**config.mk**
```make
export PLATFORM = asap7
export DESIGN_NAME = misr_response_analyzer
export DESIGN_NICKNAME = d
export VERILOG_FILES = /design/src/rtl/misr_pkg.sv /design/src/rtl/misr_core.sv /design/src/rtl/misr_response_analyzer.sv
export SDC_FILE = /design/constraint.sdc
export NUM_CORES = 1
export LEC_CHECK = 0
export ABC_AREA = 1
export CORE_UTILIZATION = 27
export CORNER = TC
export CTS_CLUSTER_SIZE = 8
export DETAILED_ROUTE_END_ITERATION = 8
export DONT_BUFFER_PORTS = 1
export PLACE_DENSITY = 0.5
export SLEW_MARGIN = 20
export SYNTH_ARGS = -nofsm -noshare
export SYNTH_HDL_FRONTEND = slang
export SYNTH_SLANG_ARGS = --single-unit
```
**constraint.sdc**
```tcl
# times in ps, capacitances in fF
create_clock -name clk -period 610 [get_ports clk]
set_input_delay 122 -clock clk [delete_from_list [all_inputs] [get_ports clk]]
set_output_delay 122 -clock clk [all_outputs]
set_load 2 [all_outputs]
```
**src/rtl/misr_pkg.sv**
```systemverilog
// misr_pkg: shared types and helpers for the MISR response analyzer.
//   state_t      : analyzer FSM states (IDLE, RUN, CHECK, DONE)
//   DEFAULT_POLY : default feedback taps for an 8-bit signature
//   misr_next()  : one compaction step on a signature of up to MISR_MAX_W bits
package misr_pkg;

  typedef enum logic [1:0] {
    IDLE,
    RUN,
    CHECK,
    DONE
  } state_t;

  localparam logic [7:0]  DEFAULT_POLY = 8'h1D;
  localparam int unsigned MISR_MAX_W   = 64;

  typedef logic [MISR_MAX_W-1:0] misr_word_t;

  // Shift left, fold POLY back in when the bit shifted out of position
  // width-1 was set, XOR in the new data. Bits above width are cleared.
  function automatic misr_word_t misr_next(input misr_word_t  sig,
                                           input misr_word_t  data,
                                           input misr_word_t  poly,
                                           input int unsigned width);
    misr_word_t msb_word;
    misr_word_t fb;
    msb_word = sig >> (width - 1);
    fb       = msb_word[0] ? poly : '0;
    return ((sig << 1) ^ fb ^ data) & ~({MISR_MAX_W{1'b1}} << width);
  endfunction

endpackage

```
**src/rtl/misr_core.sv**
```systemverilog
// misr_core: signature register of the MISR.
//   clk   in  rising-edge clock
//   rst   in  synchronous active-low reset (loads SEED)
//   load  in  reload SEED (priority over shift)
//   shift in  perform one compaction step with data
//   data  in  WIDTH bits to compact
//   sig   out WIDTH bits, current signature
module misr_core
  import misr_pkg::*;
#(
  parameter int               WIDTH = 8,
  parameter logic [WIDTH-1:0] POLY  = WIDTH'(DEFAULT_POLY),
  parameter logic [WIDTH-1:0] SEED  = '0
) (
  input  logic             clk,
  input  logic             rst,
  input  logic             load,
  input  logic             shift,
  input  logic [WIDTH-1:0] data,
  output logic [WIDTH-1:0] sig
);

  logic [WIDTH-1:0] r_sig;
  logic [WIDTH-1:0] w_next;

  assign w_next = WIDTH'(misr_next(misr_word_t'(r_sig), misr_word_t'(data),
                                   misr_word_t'(POLY), WIDTH));

  always_ff @(posedge clk) begin
    if (!rst)       r_sig <= SEED;
    else if (load)  r_sig <= SEED;
    else if (shift) r_sig <= w_next;
  end

  assign sig = r_sig;

endmodule

```
**src/rtl/misr_response_analyzer.sv**
```systemverilog
// misr_response_analyzer: compacts CUT responses into a MISR signature over
// PATTERN_COUNT enabled cycles, then compares against a golden signature.
//   clk       in  rising-edge clock
//   rst       in  synchronous active-low reset
//   start     in  begin a session (honoured in IDLE or DONE)
//   en        in  capture resp this cycle (RUN only)
//   resp      in  WIDTH, CUT response
//   resp_mask in  WIDTH, only with MISR_XMASK_EN: set bits compact as 0
//   golden    in  WIDTH, expected final signature, sampled in CHECK
//   signature out WIDTH, current MISR contents
//   busy      out high in RUN and CHECK
//   done      out high in DONE
//   pass      out valid while done: signature matched golden
// Optional feature macro: MISR_XMASK_EN (X-masking of response bits).
module misr_response_analyzer
  import misr_pkg::*;
#(
  parameter int               WIDTH         = 8,
  parameter logic [WIDTH-1:0] POLY          = WIDTH'(DEFAULT_POLY),
  parameter logic [WIDTH-1:0] SEED          = '0,
  parameter int               PATTERN_COUNT = 256
) (
  input  logic             clk,
  input  logic             rst,
  input  logic             start,
  input  logic             en,
  input  logic [WIDTH-1:0] resp,
`ifdef MISR_XMASK_EN
  input  logic [WIDTH-1:0] resp_mask,
`endif
  input  logic [WIDTH-1:0] golden,
  output logic [WIDTH-1:0] signature,
  output logic             busy,
  output logic             done,
  output logic             pass
);

  localparam int CNT_W = $clog2(PATTERN_COUNT + 1);

  state_t           r_state;
  state_t           w_next_state;
  logic [CNT_W-1:0] r_cnt;
  logic             r_pass;
  logic             w_load;
  logic             w_shift;
  logic [WIDTH-1:0] w_data;
  logic [WIDTH-1:0] w_sig;

`ifdef MISR_XMASK_EN
  assign w_data = resp & ~resp_mask;
`else
  assign w_data = resp;
`endif

  misr_core #(
    .WIDTH (WIDTH),
    .POLY  (POLY),
    .SEED  (SEED)
  ) u_core (
    .clk   (clk),
    .rst   (rst),
    .load  (w_load),
    .shift (w_shift),
    .data  (w_data),
    .sig   (w_sig)
  );

  always_ff @(posedge clk) begin
    if (!rst) r_state <= IDLE;
    else      r_state <= w_next_state;
  end

  always_comb begin
    w_next_state = r_state;
    w_load       = 1'b0;
    w_shift      = 1'b0;
    case (r_state)
      IDLE, DONE: begin
        if (start) begin
          w_load       = 1'b1;
          w_next_state = RUN;
        end
      end
      RUN: begin
        if (en) begin
          w_shift = 1'b1;
          if (r_cnt == CNT_W'(PATTERN_COUNT - 1)) w_next_state = CHECK;
        end
      end
      CHECK:   w_next_state = DONE;
      default: w_next_state = IDLE;
    endcase
  end

  // cnt stops at PATTERN_COUNT once RUN is left; no wrap possible
  always_ff @(posedge clk) begin
    if (!rst)         r_cnt <= '0;
    else if (w_load)  r_cnt <= '0;
    else if (w_shift) r_cnt <= r_cnt + 1'b1;
  end

  always_ff @(posedge clk) begin
    if (!rst)                  r_pass <= 1'b0;
    else if (r_state == CHECK) r_pass <= (w_sig == golden);
    else if (w_load)           r_pass <= 1'b0;
  end

  assign signature = w_sig;
  assign busy      = (r_state == RUN) || (r_state == CHECK);
  assign done      = (r_state == DONE);
  assign pass      = r_pass;

endmodule

```
## Yosys cells after proc, flatten, opt, wreduce, memory -nomap -nowiden

Cells that the tools add are included.

| word-level totals | value |
|---|---|
| flip-flop bits (word level) | 20 |
| bits of input ports | 20 |
| output and inout bits | 11 |
| word-level logic and storage cells | 33 |

| cells by class | value |
|---|---|
| add/subtract/negate cells | 1 |
| equal/unequal tests | 8 |
| muxes and demuxes | 11 |
| bitwise logic cells | 3 |
| reduce and logical (&&, ||, !) cells | 6 |

Operator list:

| cell | number |
|---|---|
| bitwise XOR 8 bit | 2 |
| adder 9 x 1 -> 9 bit, second input constant | 1 |
| equality test 9 x 8 -> 1 bit, second input constant | 1 |
| equality test 8 bit | 1 |
| 2-to-1 mux 1 bit | 6 |
| 2-to-1 mux 2 bit | 3 |
| != test 2 bit, second input constant | 3 |
| one-hot mux 2 bit (3 select lines) | 1 |
| 2-to-1 mux 5 bit | 1 |
| equality test 2 bit, second input constant | 2 |
| OR reduction 2 bit | 2 |
| AND reduction 3 bit | 1 |
| equality test 2 x 1 -> 1 bit, second input constant | 1 |
| zero test 2 bit | 1 |
| nonzero test 2 bit | 1 |
| logical OR 1 bit | 1 |
| inverter 1 bit | 1 |

## Depth between registers and ports, before layout

Gate-level depths: netlist (run 1).

| logic depth | value |
|---|---|
| depth after elaboration | 5 |
| gate-level depth with buffers | 7 |
| depth with buffers taken out | 7 |

## Hierarchy

Synthesis (run 1) repeated with hierarchy kept, for this count alone.

| unflattened totals | value |
|---|---|
| cells, all modules | 165 |
| area, all modules | 20.193 um^2 |

Modules (own cells, without submodules):

| module | times used | cells each | area an instance (um^2) | sequential area each (um^2) |
|---|---|---|---|---|
| misr_response_analyzer | 1 | 110 | 12.641 | 3.499 |
| misr_core | 1 | 55 | 7.552 | 2.333 |

## Worst setup path before layout (run 1)

No wires, ideal clock.

| timing | value |
|---|---|
| path kind | reg-to-output |
| start point | register r_state[0] |
| end point | output busy |
| arrival | 150.0 ps |
| required time | 488.0 ps |
| path slack | 338.0 ps |
| stages on the path, launching flop included | 5 |
| buffers on the path | 0 |
| path through | DFFHQNx1 > INVx1 > NOR2x1 > NOR2x1 > INVx1 |

| on the way | value |
|---|---|
| word-level cells in the longest chain between the ends | 2 |
| elaborated cells on any way between the ends | 3 |
| classes of those cells | 2 x eq/ne; 1 x reduce/logical |

Ends and longest elaborated chain:

| what | RTL line | RTL |
|---|---|---|
| start: declaration | misr_response_analyzer.sv:40 | `state_t r_state;` |
| start signal: assignment | misr_response_analyzer.sv:70 | `else r_state <= w_next_state;` |
| equality test 2 x 1 -> 1 bit / equality test 2 bit (equally long branches) | misr_response_analyzer.sv:109 | `assign busy = (r_state == RUN) \|\| (r_state == CHECK);` |
| logical OR 1 bit * | misr_response_analyzer.sv:109 |  |
| end: declaration | misr_response_analyzer.sv:33 | `output logic busy,` |

Every way passes the cells marked *; elsewhere a longest branch is shown, timed or not.

## Worst setup path in the final report (run 1)

Same ends and word-level chain as after synthesis.

==> results.toml, run 1 <==
[layout]
fill_cells = 315
diodes = 0
fin_nets = 168
syn2layout_area_growth_pct = 9.50
final_core_util = 0.307
drive_above_1_share = 0.177

[routing]
vias = 1101
first_pass_iters = 2
antenna_left = 0
dr.first_iter.drc_count = 9
drc_errors = 0
drt_wl_total_um = 308
viasPerCell = 5.32
wl_per_cell_um = 1.49

[setup_path]
crit_chain = "INVx1 > NOR2x1 > NOR2x1 > INVx1"
rrSetupSlack_ps = 309
worst_ep_arrival_time_ps = 216
slowest_stage = "DFFHQNx1"
start_kind = "flop"
cp_data_required_time_ps = 488
end_kind = "primary output"
cpLargestDelayFamily = "flip-flops"
crit_type = "flop to primary output"
path_max_fanout = 5
cpPeakStageDelay_ps = 81
path_buf_inv = 2

[floorplan]
die-height_um = 10.3
num_rows = 30
core_um2 = 66.9
initial_utilization = 0.280
dieArea_um2 = 107
die_w_um = 10.3
io_pins = 31

[status]
status = "finished clean"

[placement]
detailed_place_hpwl_um = 259
routabilityCongestion = 0.512
port_buffers = 0

[clock_tree]
cts_buffers = 3
clkTransAtPathRegs_ps = 36
root_buffer = "BUFx2"
cts_setup_buffers = 0
cts_sinks = 20
htree_levels = 1
post_cts_resized = 0
clk-insertion-delay-late_ps = 47
cts_tree = "done"
holdBufCountCts = 0
clockBufferDepth = 2

[sta]
tightestPinTransition_ps = 145
fin_setup_tns_ps = 0
timing.fmax_mhz = 2960
period_minus_slack_ps = 338
hold_violations = 0
drv_slew = 0
grt_setup_unrepaired = "false"
fin_worst_skew_ps = 3.92
finalSetupViolations = 0
finalCritPeriodShare = 0.554
slew_headroom = 0.547

[pwr]
seqPwrFrac = 0.517
ir_drop_mv = 1.09
power.share.clock = 0.236
combPwrFrac = 0.247
p_per_area_nw_per_um2 = 4180
p_sw_frac = 0.326
internal_power_mw = 0.0578
switchingPower_mw = 0.0279
power_leakage_nw = 13.9
power.total_mw = 0.0857

[logic_synthesis]
synthTopCellsByCount = "INVx1, DFFHQNx1, NOR2x1"
ys_seq_area_frac = 0.311
syn-cell-area_um2 = 18.7
ys.flop_type = "DFFHQNx1"
yosysTopAreaCellShare = 0.311
ys_seq_elements = 20
async_flop_share = 0
synthDistinctLibCells = 23
synth_top_area_cell = "DFFHQNx1"
syn_inst = 146
yosysWarnings = 1
synth_most_common_cell = "INVx1"
avgSynthCellArea_um2 = 0.128
synth_area_leaders = "DFFHQNx1, NOR2x1, NAND2x1, AOI21x1, OAI21x1"
syn-num-nets = 166

[global_route]
grt_pass1_wl_um = 511
grt_max_degree = 18
grt_pass1_vias = 1091
grt_use_total = 0.0377
grt-ovfl-total = 0

[run]
cap_viol_max_count = 0

[min_path]
hold_path_class = "flop to flop"
## power by group through the flow
stage	logic (mW)	registers [mW]	clock network (mW)
after global placement	0.0212	0.0460	0
final	0.0212	0.0443	0.0202
after detailed placement	0.0214	0.0461	0
after global routing	0.0224	0.0444	0.0219
after CTS	0.0214	0.0443	0.0208
after floorplan	0.0207	0.0455	0
## worst paths after layout
path / from / endpoint / cells past startpoint
setup / recovery: r_state[0] / busy / 4
hold / removal: r_cnt[5] / r_cnt[5] / 1
setup reg to reg: r_state[0] / u_core.sig[0] / 6
hold reg to reg: r_cnt[5] / r_cnt[5] / 1
## registers in the layout, indices dropped and copies added, names as in the netlist
signal / count
u_core.sig: 8
r_cnt: 9
pass: 1
r_state: 2
## per-stage QoR
step	instance area (um^2)	instances	setup WS, ps	hold slack (ps)
finish	20.5	207	272	52.8
global route	20.5	207	263	54.5
CTS	20.5	207	268	53.4
detailed placement	20.2	203	309	54.8
global placement	20.2	203	313	53.6
floorplan	18.7	146	338	52.2
## cell families after synthesis
family | after synthesis | synth area share
AO/OA/AOI/OAI | 32 | 0.224
AND/OR/NAND/NOR | 50 | 0.262
XOR/XNOR | 14 | 0.120
flip-flops | 20 | 0.311
buffers and inverters | 30 | 0.0825
## final cells by class
cell class / count / area, um^2 / area share
tap: 60 / 1.75 / 0.0853
inverter: 27 / 1.24 / 0.0604
clock buffer: 4 / 0.335 / 0.0163
multi-input combinational: 96 / 11.4 / 0.554
sequential: 20 / 5.83 / 0.284
## worst reg2reg max path, stage by stage, from the launching register on
cell	delay, ps
DFFHQNx1	81
INVx1	19
NOR2x1	23
NOR2x1	22
AOI21x1	69
INVx2	49
AOI211x1	23
## layer usage
metal  vias to the layer above  wire (um)  track usage
M7                           -          0            0
M3                          41        135       0.0691
M1                         460          -            -
M5                           0         30       0.0245
M2                         577        122       0.0741
M6                           0          0            0
M4                          23         20       0.0180
## cells in the final DEF (no fill, tap or decap)
| cell | count |
|---|---|
| INVx1 | 24 |
| NOR2x1 | 20 |
| DFFHQNx1 | 20 |
| NAND2x1 | 16 |
| AOI21x1 | 11 |
| OAI21x1 | 11 |
| XOR2x2 | 7 |
| XNOR2x2 | 7 |
| AOI211x1 | 6 |
| OAI22x1 | 4 |
| NAND3x1 | 3 |
| BUFx2 | 3 |
| INVx2 | 2 |
| NOR2x2 | 2 |
| OR3x1 | 2 |
| NOR3x1 | 2 |
| AND3x1 | 2 |
| NAND2x2 | 1 |
| INVx3 | 1 |
| AND2x2 | 1 |
| OR2x2 | 1 |
| BUFx4f | 1 |
Note: power is estimated with default switching activity, not from simulation.
==> inputs of run 2 (changes only) <==
==> constraint.sdc (replaced) <==
# times in ps, capacitances in fF
create_clock -name clk -period 330 [get_ports clk]
set_input_delay 66 -clock clk [delete_from_list [all_inputs] [get_ports clk]]
set_output_delay 66 -clock clk [all_outputs]
set_load 2 [all_outputs]
==> results.toml, run 2 (synthesis gave the netlist of run 1 again) <==
[setup_path]
cp_data_required_time_ps = 264
slowest_stage = "DFFHQNx1"
cpPeakStageDelay_ps = 80
crit_chain = "INVx1 > NOR2x1 > NOR2x1 > INVx1"
end_kind = "primary output"
crit_type = "flop to primary output"
worst_ep_arrival_time_ps = 215
start_kind = "flop"
path_max_fanout = 5

[layout]
drive_above_1_share = 0.188
diodes = 0
fill_cells = 324
fin_nets = 170
final_cell_mix = "INVx1, NOR2x1, DFFHQNx1"
largest_reg_flops = 9
final_core_util = 0.308
instances_no_fill = 209
largest_register = "r_cnt"
syn2layout_area_growth_pct = 10.2
final_common_cell = "INVx1"

[pwr]
ir_drop_mv = 1.19
p_per_area_nw_per_um2 = 7530
power_leakage_nw = 14.1
power.total_mw = 0.155

[clock_tree]
cts_tree = "done"
cts_setup_buffers = 0
holdBufCountCts = 0
post_cts_resized = 0
cts_buffers = 3
root_buffer = "BUFx2"
clockBufferDepth = 2
cts_sinks = 20
clk-insertion-delay-late_ps = 48
clkTransAtPathRegs_ps = 34
htree_levels = 1

[status]
status = "finished clean"

[min_path]
hold_path_class = "input port to flop"

[floorplan]
die_w_um = 10.3
io_pins = 31
die-height_um = 10.3
num_rows = 30
dieArea_um2 = 107
initial_utilization = 0.280
core_um2 = 66.9

[sta]
setup_slack_ps = 48.5
tightestPinTransition_ps = 70.7
grt_setup_unrepaired = "false"
fin_worst_skew_ps = 4.88
hold_violations = 0
slew_headroom = 0.779
finalCritPeriodShare = 0.853
period_minus_slack_ps = 281
drv_slew = 0
timing.fmax_mhz = 3550
finalSetupViolations = 0
fin_setup_tns_ps = 0

[global_route]
grt_pass1_wl_um = 511
grt_pass1_vias = 1135
grt_max_degree = 14
grt-ovfl-total = 0
grt_use_total = 0.0372

[routing]
first_pass_iters = 3
wl_per_cell_um = 1.44
drt_wl_total_um = 302
antenna_left = 0
dr.first_iter.drc_count = 22
vias = 1103
drc_errors = 0
viasPerCell = 5.28

[placement]
port_buffers = 0
dp.cells = 205
dpl_worst_slack_ps = 61.1
routabilityCongestion = 0.522
detailed_place_hpwl_um = 263

[run]
cap_viol_max_count = 0
==> run 2: changes by cell type in the layout (fill, tap and decap cells not counted), sizes merged <==
cell / delta
INV: +1
BUF: +1
==> run 2: path summary, 6_finish.rpt <==
kind              slack [ps]        from          to  depth (start not counted)
hold / removal            22       start  r_state[0]                          2
setup / recovery          49  r_state[0]        busy                          4
setup reg to reg          65  r_state[0]    r_cnt[3]                          7
hold reg to reg           52    r_cnt[5]    r_cnt[5]                          1
==> run 2: per-layer routing <==
metal,GRT usage,up-vias,wire (um)
M1,-,464,-
M2,0.0757,572,124
M3,0.0688,42,129
M4,0.0120,25,17
M5,0.0265,0,30
M6,0,0,0
M7,0,-,0
==> run 2: critical path: cells and delay by family (launching register included) <==
kind	cells	cell delay (ps)
DFF	1	80
buffers and inverters	2	43
and+or+nand+nor	2	45
==> run 2: area by class of cell <==
class	count	area (um^2)	area share
timing repair buffer	2	0.175	0.00847
tap	60	1.75	0.0847
clock buffer	3	0.219	0.0106
sequential	20	5.83	0.282
inverter	27	1.24	0.0600
clock inverter	1	0.0729	0.00353
multi-input combinational	96	11.4	0.550
==> run 2: report_power, final <==
part	internal (mW)	switching, mW	total [mW]	leakage (nW)
logic	0.0159	0.0240	0.0399	9.41
clock network	0.0107	0.0231	0.0338	0.281
registers	0.0766	0.00519	0.0818	4.41
==> run 2: through the flow <==
stage | cell area (um^2) | hold slack (ps)
floorplan | 18.7 | 52.2
global route | 20.6 | 19.2
finish | 20.6 | 22.1
global placement | 20.4 | 53.5
detailed placement | 20.4 | 54.6
CTS | 20.6 | 20.0
==> inputs of run 3 (changes only) <==
--- a/config.mk
+++ b/config.mk
@@ -15,4 +15,6 @@
 export SLEW_MARGIN = 20
 export SYNTH_ARGS = -nofsm -noshare
 export SYNTH_HDL_FRONTEND = slang
+export SYNTH_HIERARCHICAL = 1
+export SYNTH_MINIMUM_KEEP_SIZE = 0
 export SYNTH_SLANG_ARGS = --single-unit
==> results.toml, run 3 <==
[status]
status = "finished clean"

[clock_tree]
cts_buffers = 3
post_cts_resized = 0
clockBufferDepth = 2
htree_levels = 1
cts_sinks = 20
root_buffer = "BUFx2"
cts_setup_buffers = 0
clkTransAtPathRegs_ps = 40
clk-insertion-delay-late_ps = 49
holdBufCountCts = 0
cts_tree = "done"

[floorplan]
dieArea_um2 = 113
core_um2 = 71.9
io_pins = 31
num_rows = 31
die_w_um = 10.6
initial_utilization = 0.281
die-height_um = 10.6

[setup_path]
cp_data_required_time_ps = 264
worst_ep_arrival_time_ps = 212
end_kind = "primary output"
cpPeakStageDelay_ps = 83
path_max_fanout = 5
crit_type = "flop to primary output"
critPathMostFrequentCell = "NOR2x2"
start_kind = "flop"
crit_chain = "INVx4 > NOR2x2 > NOR2x2 > INVx1"
slowest_stage = "DFFHQNx1"

[logic_synthesis]
synthDistinctLibCells = 26
syn-num-nets = 185
avgSynthCellArea_um2 = 0.122
ys_seq_elements = 20
synth_top_area_cell = "DFFHQNx1"
ys_seq_area_frac = 0.289
synthTopCellsByCount = "INVx1, DFFHQNx1, AOI21x1"
syn-cell-area_um2 = 20.2
synth_area_leaders = "DFFHQNx1, AOI21x1, XOR2x2, NOR2x1, NAND2x1"
yosysWarnings = 33
yosysTopAreaCellShare = 0.289
ys.flop_type = "DFFHQNx1"
syn_inst = 165
synth_most_common_cell = "INVx1"
async_flop_share = 0

[sta]
hold_violations = 0
finalCritPeriodShare = 0.843
period_minus_slack_ps = 278
finalSetupViolations = 0
tightestPinTransition_ps = 99.6
fin_setup_tns_ps = 0
grt_setup_unrepaired = "false"
drv_slew = 0
slew_headroom = 0.689
fin_worst_skew_ps = 4.98
timing.fmax_mhz = 3600

[run]
cap_viol_max_count = 0

[routing]
first_pass_iters = 2
wl_m4_um = 26
antenna_left = 0
viasPerCell = 5.32
vias = 1213
top_layer = "M5"
drc_errors = 0
dr.first_iter.drc_count = 8
drt_wl_total_um = 344
wl_m2_um = 141
wl_per_cell_um = 1.51
wl_m3_um = 150

[layout]
seqCellArea_um2 = 5.83
fill_cells = 358
final_common_cell = "INVx1"
largest_register = "r_cnt"
diodes = 0
drive_above_1_share = 0.223
multiInputGateArea_um2 = 12.1
fin_area_um2 = 21.8
final_cell_mix = "INVx1, DFFHQNx1, AOI21x1"
instances_no_fill = 228
syn2layout_area_growth_pct = 7.73
fin_nets = 187
largest_reg_flops = 9

[global_route]
grt_pass1_wl_um = 562
grt_use_total = 0.0399
grt-ovfl-total = 0
grt_max_degree = 13
grt_pass1_vias = 1229

[pwr]
ir_drop_mv = 1.12
p_per_area_nw_per_um2 = 7400
power_leakage_nw = 16.2

[min_path]
hold_path_class = "input port to flop"

[placement]
dpl_cell_area_um2 = 21.5
detailed_place_hpwl_um = 285
port_buffers = 0
dp.cells = 224
routabilityCongestion = 0.527
-- run 3: cell types whose count changed after synthesis, sizes merged, moves of 3 or more --
cell    delta
AND3       +4
AOI21      +7
AO21       +9
OAI21      -5
INV        +7
XNOR2      -3
OA21       +3
AOI211     -6
NOR2       -4
-- run 3: cell families (layout without fill, tap and decap cells) --
family,Yosys count,count (layout),share of synthesized area
compound gates,42,42,0.236
xor+xnor,13,13,0.103
simple gates,52,52,0.260
buf+inv,38,39,0.112
flops,20,20,0.289
-- run 3: worst max-delay path: cells and delay by family, from the launching register on --
kind	cells	cell delay, ps
DFF	1	83
and+or+nand+nor	2	41
buffers and inverters	2	38
-- run 3: routing by layer --
| layer | GRT usage | vias up |
|---|---|---|
| M7 | 0 | - |
| M6 | 0 | 0 |
| M5 | 0.0229 | 0 |
| M4 | 0.0166 | 21 |
| M3 | 0.0719 | 45 |
| M2 | 0.0854 | 628 |
| M1 | - | 519 |
-- run 3: worst paths after layout --
kind / startpoint / to / slack (ps) / cells past startpoint
min reg2reg: r_cnt[5] / r_cnt[5] / 52 / 1
max: r_state[1] / busy / 52 / 4
max reg2reg: r_state[0] / r_cnt[0] / 81 / 5
min: rst / r_state[0] / 21 / 2
-- run 3: cell type report --
class                      instances  share of cell area
clock buffer                       3              0.0101
clock inverter                     1             0.00335
inverter                          34              0.0751
multi-input combinational        107               0.556
sequential                        20               0.268
tap                               62              0.0831
timing repair buffer               1             0.00402
-- run 3: stage by stage --
step	power (mW)	setup slack (ps)	hold WS, ps	utilization
global placement	0.129	84.0	53.7	0.299
CTS	0.163	49.4	18.3	0.303
global route	0.167	40.0	17.4	0.303
detailed placement	0.129	80.4	54.0	0.299
finish	0.161	52.0	20.7	0.303
floorplan	0.128	86.3	52.3	-
-- run 3: power breakdown --
| part | internal [mW] | switching (mW) | total [mW] | leakage [nW] |
|---|---|---|---|---|
| Clock | 0.0107 | 0.0247 | 0.0355 | 0.281 |
| Combinational | 0.0177 | 0.0262 | 0.0439 | 11.5 |
| Sequential | 0.0765 | 0.00515 | 0.0817 | 4.41 |
